===== src/rtl/product_accumulator_pkg.sv =====
// Shared state encodings and default widths for the product accumulator.
package product_accumulator_pkg;

  typedef logic [1:0] acc_state_t;

  localparam acc_state_t ST_IDLE  = 2'd0;
  localparam acc_state_t ST_ACCUM = 2'd1;
  localparam acc_state_t ST_DONE  = 2'd2;

  localparam int DEF_PROD_WIDTH   = 4;
  localparam int DEF_ACC_WIDTH    = 12;
  localparam int DEF_NUM_PRODUCTS = 8;
  localparam int DEF_CNT_WIDTH    = 4;

endpackage


===== src/rtl/product_accumulator_ripple_adder.sv =====
// Ripple-carry adder assembled from half_adder cells; two half adders plus
// an OR form each full-adder stage.
module half_adder (
  input  logic a,
  input  logic b,
  output logic sum,
  output logic carry
);
  assign sum   = a ^ b;
  assign carry = a & b;
endmodule

module ripple_adder #(
  parameter int WIDTH = 12
) (
  input  logic [WIDTH-1:0] a,
  input  logic [WIDTH-1:0] b,
  output logic [WIDTH-1:0] sum,
  output logic             carry_out
);
  logic [WIDTH:0]   carry;
  logic [WIDTH-1:0] part_sum;
  logic [WIDTH-1:0] part_c0;
  logic [WIDTH-1:0] part_c1;

  assign carry[0] = 1'b0;

  for (genvar i = 0; i < WIDTH; i++) begin : g_stage
    half_adder u_ha0 (
      .a     (a[i]),
      .b     (b[i]),
      .sum   (part_sum[i]),
      .carry (part_c0[i])
    );
    half_adder u_ha1 (
      .a     (part_sum[i]),
      .b     (carry[i]),
      .sum   (sum[i]),
      .carry (part_c1[i])
    );
    assign carry[i+1] = part_c0[i] | part_c1[i];
  end

  assign carry_out = carry[WIDTH];
endmodule


===== src/rtl/product_accumulator.sv =====
// Sums a fixed number of multiplier products over valid/ready into a
// saturating accumulator and holds the total until acknowledged.
//
//   state    | meaning
//   ---------+--------------------------------------------------
//   ST_IDLE  | waiting for start; last result and overflow held
//   ST_ACCUM | accepting products, prod_ready=1
//   ST_DONE  | total presented on acc_out, acc_valid=1 until ack
module product_accumulator
  import product_accumulator_pkg::*;
#(
  parameter int PROD_WIDTH   = DEF_PROD_WIDTH,
  parameter int ACC_WIDTH    = DEF_ACC_WIDTH,
  parameter int NUM_PRODUCTS = DEF_NUM_PRODUCTS,
  parameter int CNT_WIDTH    = DEF_CNT_WIDTH
) (
  input  logic                  clock,
  input  logic                  reset,
  input  logic                  start,
  input  logic [PROD_WIDTH-1:0] prod,
  input  logic                  prod_valid,
  output logic                  prod_ready,
  output logic [ACC_WIDTH-1:0]  acc_out,
  output logic                  acc_valid,
  input  logic                  acc_ack,
  output logic                  overflow,
  output logic                  busy
);

  acc_state_t           state;
  logic [CNT_WIDTH-1:0] count;
  logic [ACC_WIDTH-1:0] prod_ext;
  logic [ACC_WIDTH-1:0] sum;
  logic                 carry;
  logic                 xfer;
  logic                 last;

  assign prod_ext = ACC_WIDTH'(prod);

  ripple_adder #(.WIDTH(ACC_WIDTH)) u_adder (
    .a         (acc_out),
    .b         (prod_ext),
    .sum       (sum),
    .carry_out (carry)
  );

  assign prod_ready = (state == ST_ACCUM);
  assign acc_valid  = (state == ST_DONE);
  assign busy       = (state != ST_IDLE);
  assign xfer       = prod_valid && prod_ready;
  assign last       = (count == CNT_WIDTH'(NUM_PRODUCTS - 1));

  always_ff @(posedge clock or posedge reset) begin
    if (reset) begin
      state    <= ST_IDLE;
      count    <= '0;
      acc_out  <= '0;
      overflow <= 1'b0;
    end else begin
      case (state)
        ST_IDLE: begin
          if (start) begin
            acc_out  <= '0;
            overflow <= 1'b0;
            count    <= '0;
            state    <= ST_ACCUM;
          end
        end
        ST_ACCUM: begin
          if (xfer) begin
            // adder carry-out means the true sum no longer fits
            if (carry) begin
              acc_out  <= '1;
              overflow <= 1'b1;
            end else begin
              acc_out <= sum;
            end
            count <= count + CNT_WIDTH'(1);
            if (last) state <= ST_DONE;
          end
        end
        ST_DONE: begin
          if (acc_ack) state <= ST_IDLE;
        end
        default: state <= ST_IDLE;
      endcase
    end
  end

endmodule


===== config.mk =====
export PLATFORM = asap7
export DESIGN_NAME = product_accumulator
export DESIGN_NICKNAME = d
export VERILOG_FILES = /design/src/rtl/product_accumulator_pkg.sv /design/src/rtl/product_accumulator_ripple_adder.sv /design/src/rtl/product_accumulator.sv
export SDC_FILE = /design/constraint.sdc
export NUM_CORES = 1
export LEC_CHECK = 0
export BUFFER_PORTS_ARGS = -buffer_cell BUFx4_ASAP7_75t_R
export CAP_MARGIN = 10
export CELL_PAD_IN_SITES_DETAIL_PLACEMENT = 2
export CELL_PAD_IN_SITES_GLOBAL_PLACEMENT = 2
export CORE_ASPECT_RATIO = 1.5
export CORE_MARGIN = 2.5
export CORE_UTILIZATION = 39
export CORNER = TC
export DETAILED_ROUTE_END_ITERATION = 6
export PLACE_DENSITY = 0.93
export RECOVER_POWER = 100
export SLEW_MARGIN = 20
export SYNTH_ARGS = -nofsm -noshare
export SYNTH_HDL_FRONTEND = slang
export SYNTH_SLANG_ARGS = --single-unit

===== constraint.sdc =====
# times in ps, capacitances in fF
create_clock -name clock -period 965 [get_ports clock]
set_input_delay 48.25 -clock clock [delete_from_list [all_inputs] [get_ports clock]]
set_output_delay 48.25 -clock clock [all_outputs]
set_load 1 [all_outputs]

==> results.cfg, run 1 <==
[status]
status = completed

[clock_tree]
clock-root-buffer = BUFx2
clkTransAtPathRegs_ps = 34
cts_tree = built
numCtsBuffers = 3
clk_latency_ps = 47
htree_levels = 1
cts_resized = 0
cts-hold-fix-buffers = 0
clock-sinks = 19
cts_buffer_depth = 2
cts_setup_buffers = 0

[routing]
drtPass1Iterations = 4
wl_m2_um = 140
dr_total_vias = 1314
drc_errors = 0
drt_iter0_drc = 52
wl_m4_um = 36
ant_nets = 0
m3_length_um = 275
vias_per_cell = 5.814
wl_per_cell_um = 2.044
wl_um = 462

[yosys]
synthCells = 136
ys_top_cells_by_area = DFFASRHQNx1 39%, AO221x2 6.1%, INVx1 5.7%
synth_cell_type_count = 30
ys_seq_area_frac = 0.3936
synth_top_area_frac = 0.3936
synth-main-ff-cell = DFFASRHQNx1
ys_seq_elements = 19
synth_top_cell_by_area = DFFASRHQNx1
synthArstFlopShare = 1.000
synth_area_um2 = 18.30
synth_warnings = 1
avgSynthCellArea_um2 = 0.1345

[setup_path]
crit_arrival_ps = 459
slowest_delay_ps = 68
rr_startpoint = acc_out[0]
critPathSlowestCell = DFFASRHQNx1
critPathKind = reg -> reg
rrSetupSlack_ps = 536
startpoint = acc_out[0]
critPathMaxFanout = 7
path_cells = INVx1, NAND2x1, FAx1, INVx1, FAx1, INVx1, FAx1, AND5x1, AND4x1, AO221x2
crit_path_end = acc_out[5]
startpoint_type = flip-flop
critPathRequiredTime_ps = 996
reg2reg_depth = 10
worstSetupEndpointType = flip-flop
worstReg2RegEnd = acc_out[5]

[power_and_ir_drop]
power_density_nw_per_um2 = 4657
p_leak_uw = 0.01523
p_int_uw = 60.83
peakVddDrop_mv = 2.224
p_seq_frac = 0.369
p_sw_frac = 0.4092
switchingPower_uw = 42.15
pwr-share-clk = 0.113
combPwrFrac = 0.519

[sta]
maxSlewViolCount = 0
worstMarginPinSlew_ps = 162.5
finalCriticalPeriod_ps = 428.8
rsz0062_at_grt = false
clock_skew_ps = 4.139
fmax_mhz = 2332
slew_headroom = 0.4923
period_share = 0.4444
fin_setup_tns_ps = 0
setup_viol = 0
hold_viol = 0

[floorplan]
die_area_um2 = 141.8
num_io_pins = 25
start_util = 0.4101
die_y_um = 13.39
rows = 30
coreArea_um2 = 44.61
fp.dieW_um = 10.59

[layout]
area_delta_synth_final_pct = 20.88
fin_nets = 179
final_util = 0.4958
drive_above_1_share = 0.3133
diodes = 0

[worst_hold_path]
hold_class = in -> reg

[global_route]
grt_max_degree = 20
grt_pass1_wl_um = 722
grtUsageTotal = 0.03988
grt_pass1_vias = 1366
grt_overflow_total = 0

[placed_design]
post-dp-hpwl_um = 379
io_buffers = 24
gp_congestion = 0.4864

[run]
drv_cap = 0
[power by group through the flow]
| stage | clock (uW) | combinational, uW | sequential, uW |
|---|---|---|---|
| after global placement | 0 | 52.4 | 38.6 |
| after global routing | 12.4 | 56.4 | 38.7 |
| after CTS | 11.7 | 54.1 | 38.5 |
| after detailed placement | 0 | 53.8 | 39.2 |
| final | 11.6 | 53.4 | 38.0 |
| after floorplan | 0 | 48.6 | 35.1 |
[metal layers]
layer | share of wire | track usage | vias up
M1 | - | - | 488
M2 | 0.30 | 0.06655 | 758
M3 | 0.60 | 0.09800 | 53
M4 | 0.078 | 0.01739 | 15
M5 | 0.022 | 0.007591 | 0
M6 | 0 | 0 | 0
M7 | 0 | 0 | -
[Yosys cell counts, types with 2 or more instances]
library cell,number
NOR2x1,4
OR4x1,4
OR3x1,7
OA21x2,2
AND4x1,6
BUFx6f,3
AO21x1,8
AO221x2,7
INVx2,3
AND5x1,3
OA31x2,2
FAx1,3
NAND2x1,3
INVx1,24
XNOR2x2,2
BUFx2,12
AND3x1,6
AND2x2,7
DFFASRHQNx1,19
[placed cells by master (no fill, tap or decap)]
cell	netlist	final
AND2x2	7	7
NOR3x1	1	1
TIEHIx1	1	19
BUFx4	0	24
AOI221x1	1	1
AO32x1	1	1
OR5x1	1	1
AND3x1	6	6
INVx4	1	1
FAx1	3	3
NOR2x1	4	4
XNOR2x2	2	2
AO221x2	7	7
AND3x2	1	1
OA21x2	2	2
AND5x1	3	3
INVx1	24	27
NAND2x1	3	3
BUFx2	12	4
AO21x2	1	1
NAND3x2	1	1
DFFASRHQNx1	19	19
AO21x1	8	8
OA31x2	2	2
OR4x1	4	4
AND4x1	6	7
OR3x1	7	7
[how the worst min path moves through the flow]
stage                 from     endpoint  cells past startpoint  slack [ps]
2_1_floorplan        start  acc_out[11]                      2          64
3_3_place_gp   acc_out[11]  acc_out[10]                      1          71
3_5_place_dp   acc_out[10]  acc_out[10]                      1          75
4_1_cts            acc_ack     state[1]                      3          32
5_1_grt            acc_ack     state[1]                      3          30
6_report           acc_ack     state[1]                      3          32
[logic make-up (layout without fill, tap and decap cells)]
logic type	Yosys count	after routing	synth area share
xor gates and xnor gates	2	2	0.01753
DFF	19	19	0.3936
and+or+nand+nor	45	45	0.2470
AOI/OAI and AO/OA	22	22	0.1578
other	1	19	0.002390
adders and majority gates	3	3	0.03347
buffers and inverters	44	56	0.1482
[sequential cells by signal, indices dropped and copies added, names as in the netlist]
signal and flops:
acc_out 12, overflow 1, state 2, count 4
[area by class of cell]
cell class,instances,area [um^2]
multi-input cells,72,8.325
fillers,312,22.50
clock buffers,4,0.2916
inverters,28,1.268
well taps,60,1.750
flip-flops and latches,19,7.203
tie cells,19,0.8311
repair buffers,24,2.449
[worst max-delay path: cells and delay by family (launching register included)]
kind | cells | cell delay (ps)
flip-flops | 1 | 68
AO/OA/AOI/OAI | 1 | 34
buffers and inverters | 3 | 63
AND/OR/NAND/NOR | 3 | 134
adder cells (fa/ha/maj) | 3 | 112
[per-stage QoR]
step                setup slack, ps  total power, uW  hold slack [ps]  instance area, um^2  instances
CTS                           541.9            104.2            32.18                22.18        226
global route                  514.3            107.5            29.70                22.12        226
global placement              560.9            91.01            71.46                21.88        222
finish                        536.2            103.0            31.68                22.12        226
floorplan                     576.1            83.73            63.86                19.09        154
detailed placement            547.1            93.05            75.34                21.88        222
No activity file was read; power rests on OpenSTA's default activity.
==> run 2, diff against run 1 <==
--- a/config.mk
+++ b/config.mk
@@ -5,16 +5,17 @@
 export SDC_FILE = /design/constraint.sdc
 export NUM_CORES = 1
 export LEC_CHECK = 0
+export ABC_AREA = 1
 export BUFFER_PORTS_ARGS = -buffer_cell BUFx4_ASAP7_75t_R
 export CAP_MARGIN = 10
 export CELL_PAD_IN_SITES_DETAIL_PLACEMENT = 2
 export CELL_PAD_IN_SITES_GLOBAL_PLACEMENT = 2
 export CORE_ASPECT_RATIO = 1.5
 export CORE_MARGIN = 2.5
-export CORE_UTILIZATION = 39
+export CORE_UTILIZATION = 36
 export CORNER = TC
 export DETAILED_ROUTE_END_ITERATION = 6
-export PLACE_DENSITY = 0.93
+export PLACE_DENSITY = 0.88
 export RECOVER_POWER = 100
 export SLEW_MARGIN = 20
 export SYNTH_ARGS = -nofsm -noshare
==> constraint.sdc (replaced) <==
# times in ps, capacitances in fF
create_clock -name clock -period 440 [get_ports clock]
set_input_delay 22 -clock clock [delete_from_list [all_inputs] [get_ports clock]]
set_output_delay 22 -clock clock [all_outputs]
set_load 1 [all_outputs]
==> results.cfg, run 2 <==
[routing]
ant_nets = 0
wl_per_cell_um = 1.690
drtPass1Iterations = 2
vias_per_cell = 5.138
drc_errors = 0
wl_um = 404
dr_total_vias = 1228
drt_iter0_drc = 18

[setup_path]
critPathKind = reg -> reg
path_depth = 15
critPathRequiredTime_ps = 468
critPathMaxFanout = 5
startpoint_type = flip-flop
reg2reg_depth = 15
slowest_delay_ps = 61
worstSetupEndpointType = flip-flop
critPathBufInv = 5
crit_arrival_ps = 444
path_cells = INVx1, NAND2x1, FAx1, INVx1, FAx1, INVx1, FAx1, INVx1, NOR3x1, NAND3x2, NOR3x2, NAND3x2, INVx3, NAND2x2, NAND2x1
crit_top_cell = INVx1
critPathSlowestCell = DFFASRHQNx1
crit_family = simple AND/OR/NAND/NOR gates

[sta]
clock_skew_ps = 4.466
period_share = 0.9446
hold_viol = 0
setup_viol = 0
worstMarginPinSlew_ps = 164.9
fmax_mhz = 2406
finalCriticalPeriod_ps = 415.6
slew_headroom = 0.4846
rsz0062_at_grt = false
maxSlewViolCount = 0
fin_setup_tns_ps = 0
hold_ws_ps = 15.41
finalWorstSetupSlack_ps = 24.37

[layout]
fin_nets = 190
largest_register_ff_count = 12
area.sequential_um2 = 7.203
drive_above_1_share = 0.3220
fillers = 325
largestRegisters = acc_out x12, count x4, state x2
multi_input_area_um2 = 8.106
final_common_cell = INVx1
diodes = 0
area_delta_synth_final_pct = 24.80
final_cell_mix = 35 x INVx1, 24 x BUFx4, 19 x DFFASRHQNx1, 19 x TIEHIx1, 11 x NAND2x1
regMostFlops = acc_out

[status]
status = completed

[yosys]
synth_top_cell_by_area = DFFASRHQNx1
synthCells = 140
synth_warnings = 1
ys_seq_area_frac = 0.3952
ys_seq_elements = 19
ys_top_cells_by_area = DFFASRHQNx1 40%, INVx1 7.9%, AO32x1 5.8%
synth.most_common_cell = INVx1
synth_area_um2 = 18.23
avgSynthCellArea_um2 = 0.1302
synth_cell_type_count = 33
synth-main-ff-cell = DFFASRHQNx1
synth_top_area_frac = 0.3952
ys_top_cells_by_count = 33 x INVx1, 19 x DFFASRHQNx1, 12 x BUFx2
synthArstFlopShare = 1.000

[clock_tree]
cts_buffer_depth = 2
numCtsBuffers = 3
clock-root-buffer = BUFx2
clk_latency_ps = 46
htree_levels = 1
cts_tree = built
clock-sinks = 19
clkTransAtPathRegs_ps = 33

[floorplan]
start_util = 0.3804
fp.dieW_um = 10.81
die_area_um2 = 148.2
rows = 31
die_y_um = 13.71
num_io_pins = 25
coreArea_um2 = 47.91

[power_and_ir_drop]
p_seq_frac = 0.314
p_leak_uw = 0.01633
peakVddDrop_mv = 3.742
p_int_uw = 120.8
power.total_uw = 206.5
p_sw_frac = 0.4148
switchingPower_uw = 85.67
pwr-share-clk = 0.120
combPwrFrac = 0.566
power_density_nw_per_um2 = 9080

[global_route]
grt_overflow_total = 0
grt_pass1_wl_um = 647
grt_max_degree = 20
grtUsageTotal = 0.03420
grt_pass1_vias = 1321

[run]
drv_cap = 0

[placed_design]
gp_congestion = 0.4953
io_buffers = 24
post-dp-hpwl_um = 340.9
preCtsSetupSlack_ps = 5.936

[worst_hold_path]
hold_class = in -> async
==> run 2: changes by cell type in the layout (fill, tap and decap cells not counted), moves of 3 or more <==
cell / previous run / this run
OR4x1: 4 / 0
AO21x2: 1 / 8
AO32x1: 1 / 9
AND5x1: 3 / 0
AO221x2: 7 / 0
OR3x1: 7 / 0
OAI21x1: 0 / 3
NAND2x1: 3 / 11
AND2x2: 7 / 2
INVx1: 27 / 35
AND3x1: 6 / 3
AND4x1: 7 / 1
==> run 2: layout make-up <==
class | instances | area share
clock buffers | 4 | 0.01282
inverters | 37 | 0.07436
multi-input cells | 69 | 0.3564
flip-flops and latches | 19 | 0.3167
well taps | 62 | 0.07949
tie cells | 19 | 0.03654
repair buffers | 28 | 0.1218
repair inverters | 1 | 0.001923
==> run 2: per-layer routing <==
metal / routed length, um / global-route usage
M4: 24 / 0.01398
M6: 0 / 0
M2: 128 / 0.05786
M5: 21 / 0.01522
M7: 0 / 0
M3: 229 / 0.07712
==> run 2: logic make-up after synthesis <==
family | after synthesis | share of synthesized area
compound gates | 34 | 0.2048
flops | 19 | 0.3952
xor+xnor | 1 | 0.008800
buf+inv | 51 | 0.1544
simple gates | 31 | 0.2008
other cells | 1 | 0.002400
fa+ha+maj | 3 | 0.03360
==> run 2: per-stage QoR <==
step,utilization,cells,area (um^2)
global placement,0.4626,230,22.16
CTS,0.4702,235,22.53
finish,0.4747,239,22.74
floorplan,-,158,19.01
global route,0.4747,239,22.74
detailed placement,0.4626,230,22.16
==> run 2: final timing paths <==
path	start	to	slack, ps
max	acc_out[0]	acc_out[8]	24
min in group clock	acc_ack	state[1]	16
max in group asynchronous	reset	acc_out[11]	391
min	reset	state[0]	15
min reg2reg	acc_out[10]	acc_out[10]	59
max reg2reg	acc_out[0]	acc_out[8]	24
==> run 2: power groups by stage <==
stage | Clock, uW | Sequential (uW) | Combinational (uW)
final | 24.9 | 64.8 | 117
after CTS | 25.4 | 65.5 | 120
after global routing | 26.7 | 65.7 | 124
after global placement | 0 | 66.4 | 117
after floorplan | 0 | 65.6 | 99.4
after detailed placement | 0 | 67.0 | 119
==> run 2: repair_timing <==
item | in CTS | in global routing
hold buffers | 1 | 0
hold endpoints to repair | 1 | 0
gates resized for setup | 0 | 1
setup buffers | 0 | 3
endpoints found under the setup margin | 0 | 11
==> run 3, diff against run 2 <==
--- a/config.mk
+++ b/config.mk
@@ -15,8 +15,10 @@
 export CORE_UTILIZATION = 36
 export CORNER = TC
 export DETAILED_ROUTE_END_ITERATION = 6
+export MAX_ROUTING_LAYER = M5
 export PLACE_DENSITY = 0.88
 export RECOVER_POWER = 100
+export SETUP_SLACK_MARGIN = 40.0
 export SLEW_MARGIN = 20
 export SYNTH_ARGS = -nofsm -noshare
 export SYNTH_HDL_FRONTEND = slang
==> results.cfg, run 3 (same netlist as run 2, synthesis figures left out) <==
[floorplan]
num_io_pins = 25
fp.dieW_um = 10.81
rows = 31
die_y_um = 13.71
start_util = 0.3804
die_area_um2 = 148.2
coreArea_um2 = 47.91

[routing]
dr_total_vias = 1236
drt_iter0_drc = 14
wl_um = 439
vias_per_cell = 5.107
ant_nets = 0
wl_m2_um = 133
wl_m4_um = 29
drc_errors = 0
wl_per_cell_um = 1.814
m3_length_um = 254
drtPass1Iterations = 2

[sta]
worstMarginPinSlew_ps = 165.1
maxSlewViolCount = 0
rsz0062_at_grt = true
period_share = 0.9170
setup_viol = 0
fin_setup_tns_ps = 0
finalCriticalPeriod_ps = 403.5
hold_viol = 0
clock_skew_ps = 4.077
slew_headroom = 0.4841
fmax_mhz = 2478
finalWorstSetupSlack_ps = 36.53

[placed_design]
place_area_um2 = 22.25
gp_congestion = 0.5328
post-dp-hpwl_um = 340.9
preCtsSetupSlack_ps = 18.48
io_buffers = 24

[global_route]
grtUsageTotal = 0.04800
grt_pass1_wl_um = 696
grt_pass1_vias = 1357
grt_max_degree = 20
grt_overflow_total = 0

[clock_tree]
numCtsBuffers = 3
htree_levels = 1
cts_tree = built
clock-root-buffer = BUFx2
clkTransAtPathRegs_ps = 33
clock-sinks = 19
cts_buffer_depth = 2
clk_latency_ps = 47

[setup_path]
critPathBufInv = 5
critPathRequiredTime_ps = 469
critPathMaxFanout = 5
crit_top_cell = INVx1
worstSetupEndpointType = flip-flop
crit_family = simple AND/OR/NAND/NOR gates
critPathKind = reg -> reg
critPathSlowestCell = DFFASRHQNx1
crit_arrival_ps = 432
path_cells = INVx1, NAND2x2, FAx1, INVx1, FAx1, INVx1, FAx1, INVx1, NOR3x1, NAND3x2, NOR3x1, NAND3x2, INVx3, NAND2x2, NAND2x1
slowest_delay_ps = 61
startpoint_type = flip-flop

[layout]
area_delta_synth_final_pct = 26.56
fin_nets = 193
largest_register_ff_count = 12
final_cell_mix = 35 x INVx1, 24 x BUFx4, 19 x DFFASRHQNx1, 19 x TIEHIx1
largestRegisters = acc_out x12, count x4, state x2
drive_above_1_share = 0.3389
regMostFlops = acc_out
design_area_um2 = 23.07
final_common_cell = INVx1
diodes = 0

[power_and_ir_drop]
power.total_uw = 210.8
p_sw_frac = 0.4157
p_leak_uw = 0.01718
pwr-share-clk = 0.120
peakVddDrop_mv = 2.998
power_density_nw_per_um2 = 9141
switchingPower_uw = 87.65
combPwrFrac = 0.572
p_int_uw = 123.2
p_seq_frac = 0.308

[status]
status = completed

[run]
drv_cap = 0

[worst_hold_path]
hold_class = in -> reg
==> run 3: cell types whose count changed in the layout (fill, tap and decap cells not counted) <==
cell,delta
BUFx2,-1
BUFx3,+3
BUFx6f,+1
NOR3x2,-1
NAND2x2,+2
NAND2x1,-2
NOR3x1,+1
==> run 3: power by group through the flow <==
stage | Sequential (uW) | Combinational (uW) | Clock [uW]
5_1_grt | 65.9 | 128 | 27.5
3_5_place_dp | 67.2 | 119 | 0
3_3_place_gp | 66.5 | 117 | 0
2_1_floorplan | 65.6 | 99.4 | 0
6_report | 65.0 | 121 | 25.2
4_1_cts | 66.0 | 122 | 26.0
==> run 3: area by class of cell <==
cell class / instances / area, um^2
Clock buffer: 4 / 0.2916
Fill cell: 346 / 24.84
Inverter: 37 / 1.691
Multi-Input combinational cell: 69 / 8.092
Sequential cell: 19 / 7.203
Tap cell: 62 / 1.808
Tie cell: 19 / 0.8311
Timing Repair Buffer: 31 / 3.106
Timing Repair inverter: 1 / 0.04374
==> run 3: path summary, 6_finish.rpt <==
path	cells after the start	end	slack, ps	startpoint
setup / recovery	15	acc_out[9]	37	acc_out[0]
hold / removal	3	state[0]	16	start
setup reg to reg	15	acc_out[9]	37	acc_out[0]
hold reg to reg	1	overflow	56	overflow
max in group asynchronous	2	acc_out[11]	391	reset
min in group asynchronous	2	state[1]	16	reset
==> run 3: worst reg2reg max path, stage by stage, from the launching register on <==
cell,delay [ps]
DFFASRHQNx1,61
INVx1,25
NAND2x2,16
FAx1,23
INVx1,20
FAx1,25
INVx1,21
FAx1,32
INVx1,20
NOR3x1,25
NAND3x2,18
NOR3x1,29
NAND3x2,20
INVx3,19
NAND2x2,15
NAND2x1,19
==> run 3: stage by stage <==
stage,hold slack (ps),instances,utilization
CTS,14.79,239,0.4769
global route,12.63,242,0.4814
finish,15.97,242,0.4814
floorplan,32.09,158,-
global placement,56.12,231,0.4644
detailed placement,57.66,231,0.4644
==> run 3: per-layer routing <==
| layer | vias to the layer above | share of wire | global-route usage |
|---|---|---|---|
| M7 | - | 0 | - |
| M5 | 0 | 0.048 | 0.01683 |
| M6 | 0 | 0 | - |
| M1 | 487 | - | - |
| M2 | 686 | 0.30 | 0.06022 |
| M3 | 44 | 0.58 | 0.08468 |
| M4 | 19 | 0.066 | 0.01510 |
==> run 3: what timing repair did <==
item / CTS / global route
hold endpoints to repair: 1 / 0
setup endpoints to repair: 13 / 13
gates cloned: 1 / 0
gates resized for setup: 1 / 4
pin swaps: 1 / 6
setup buffers: 2 / 3
hold buffers: 1 / 0
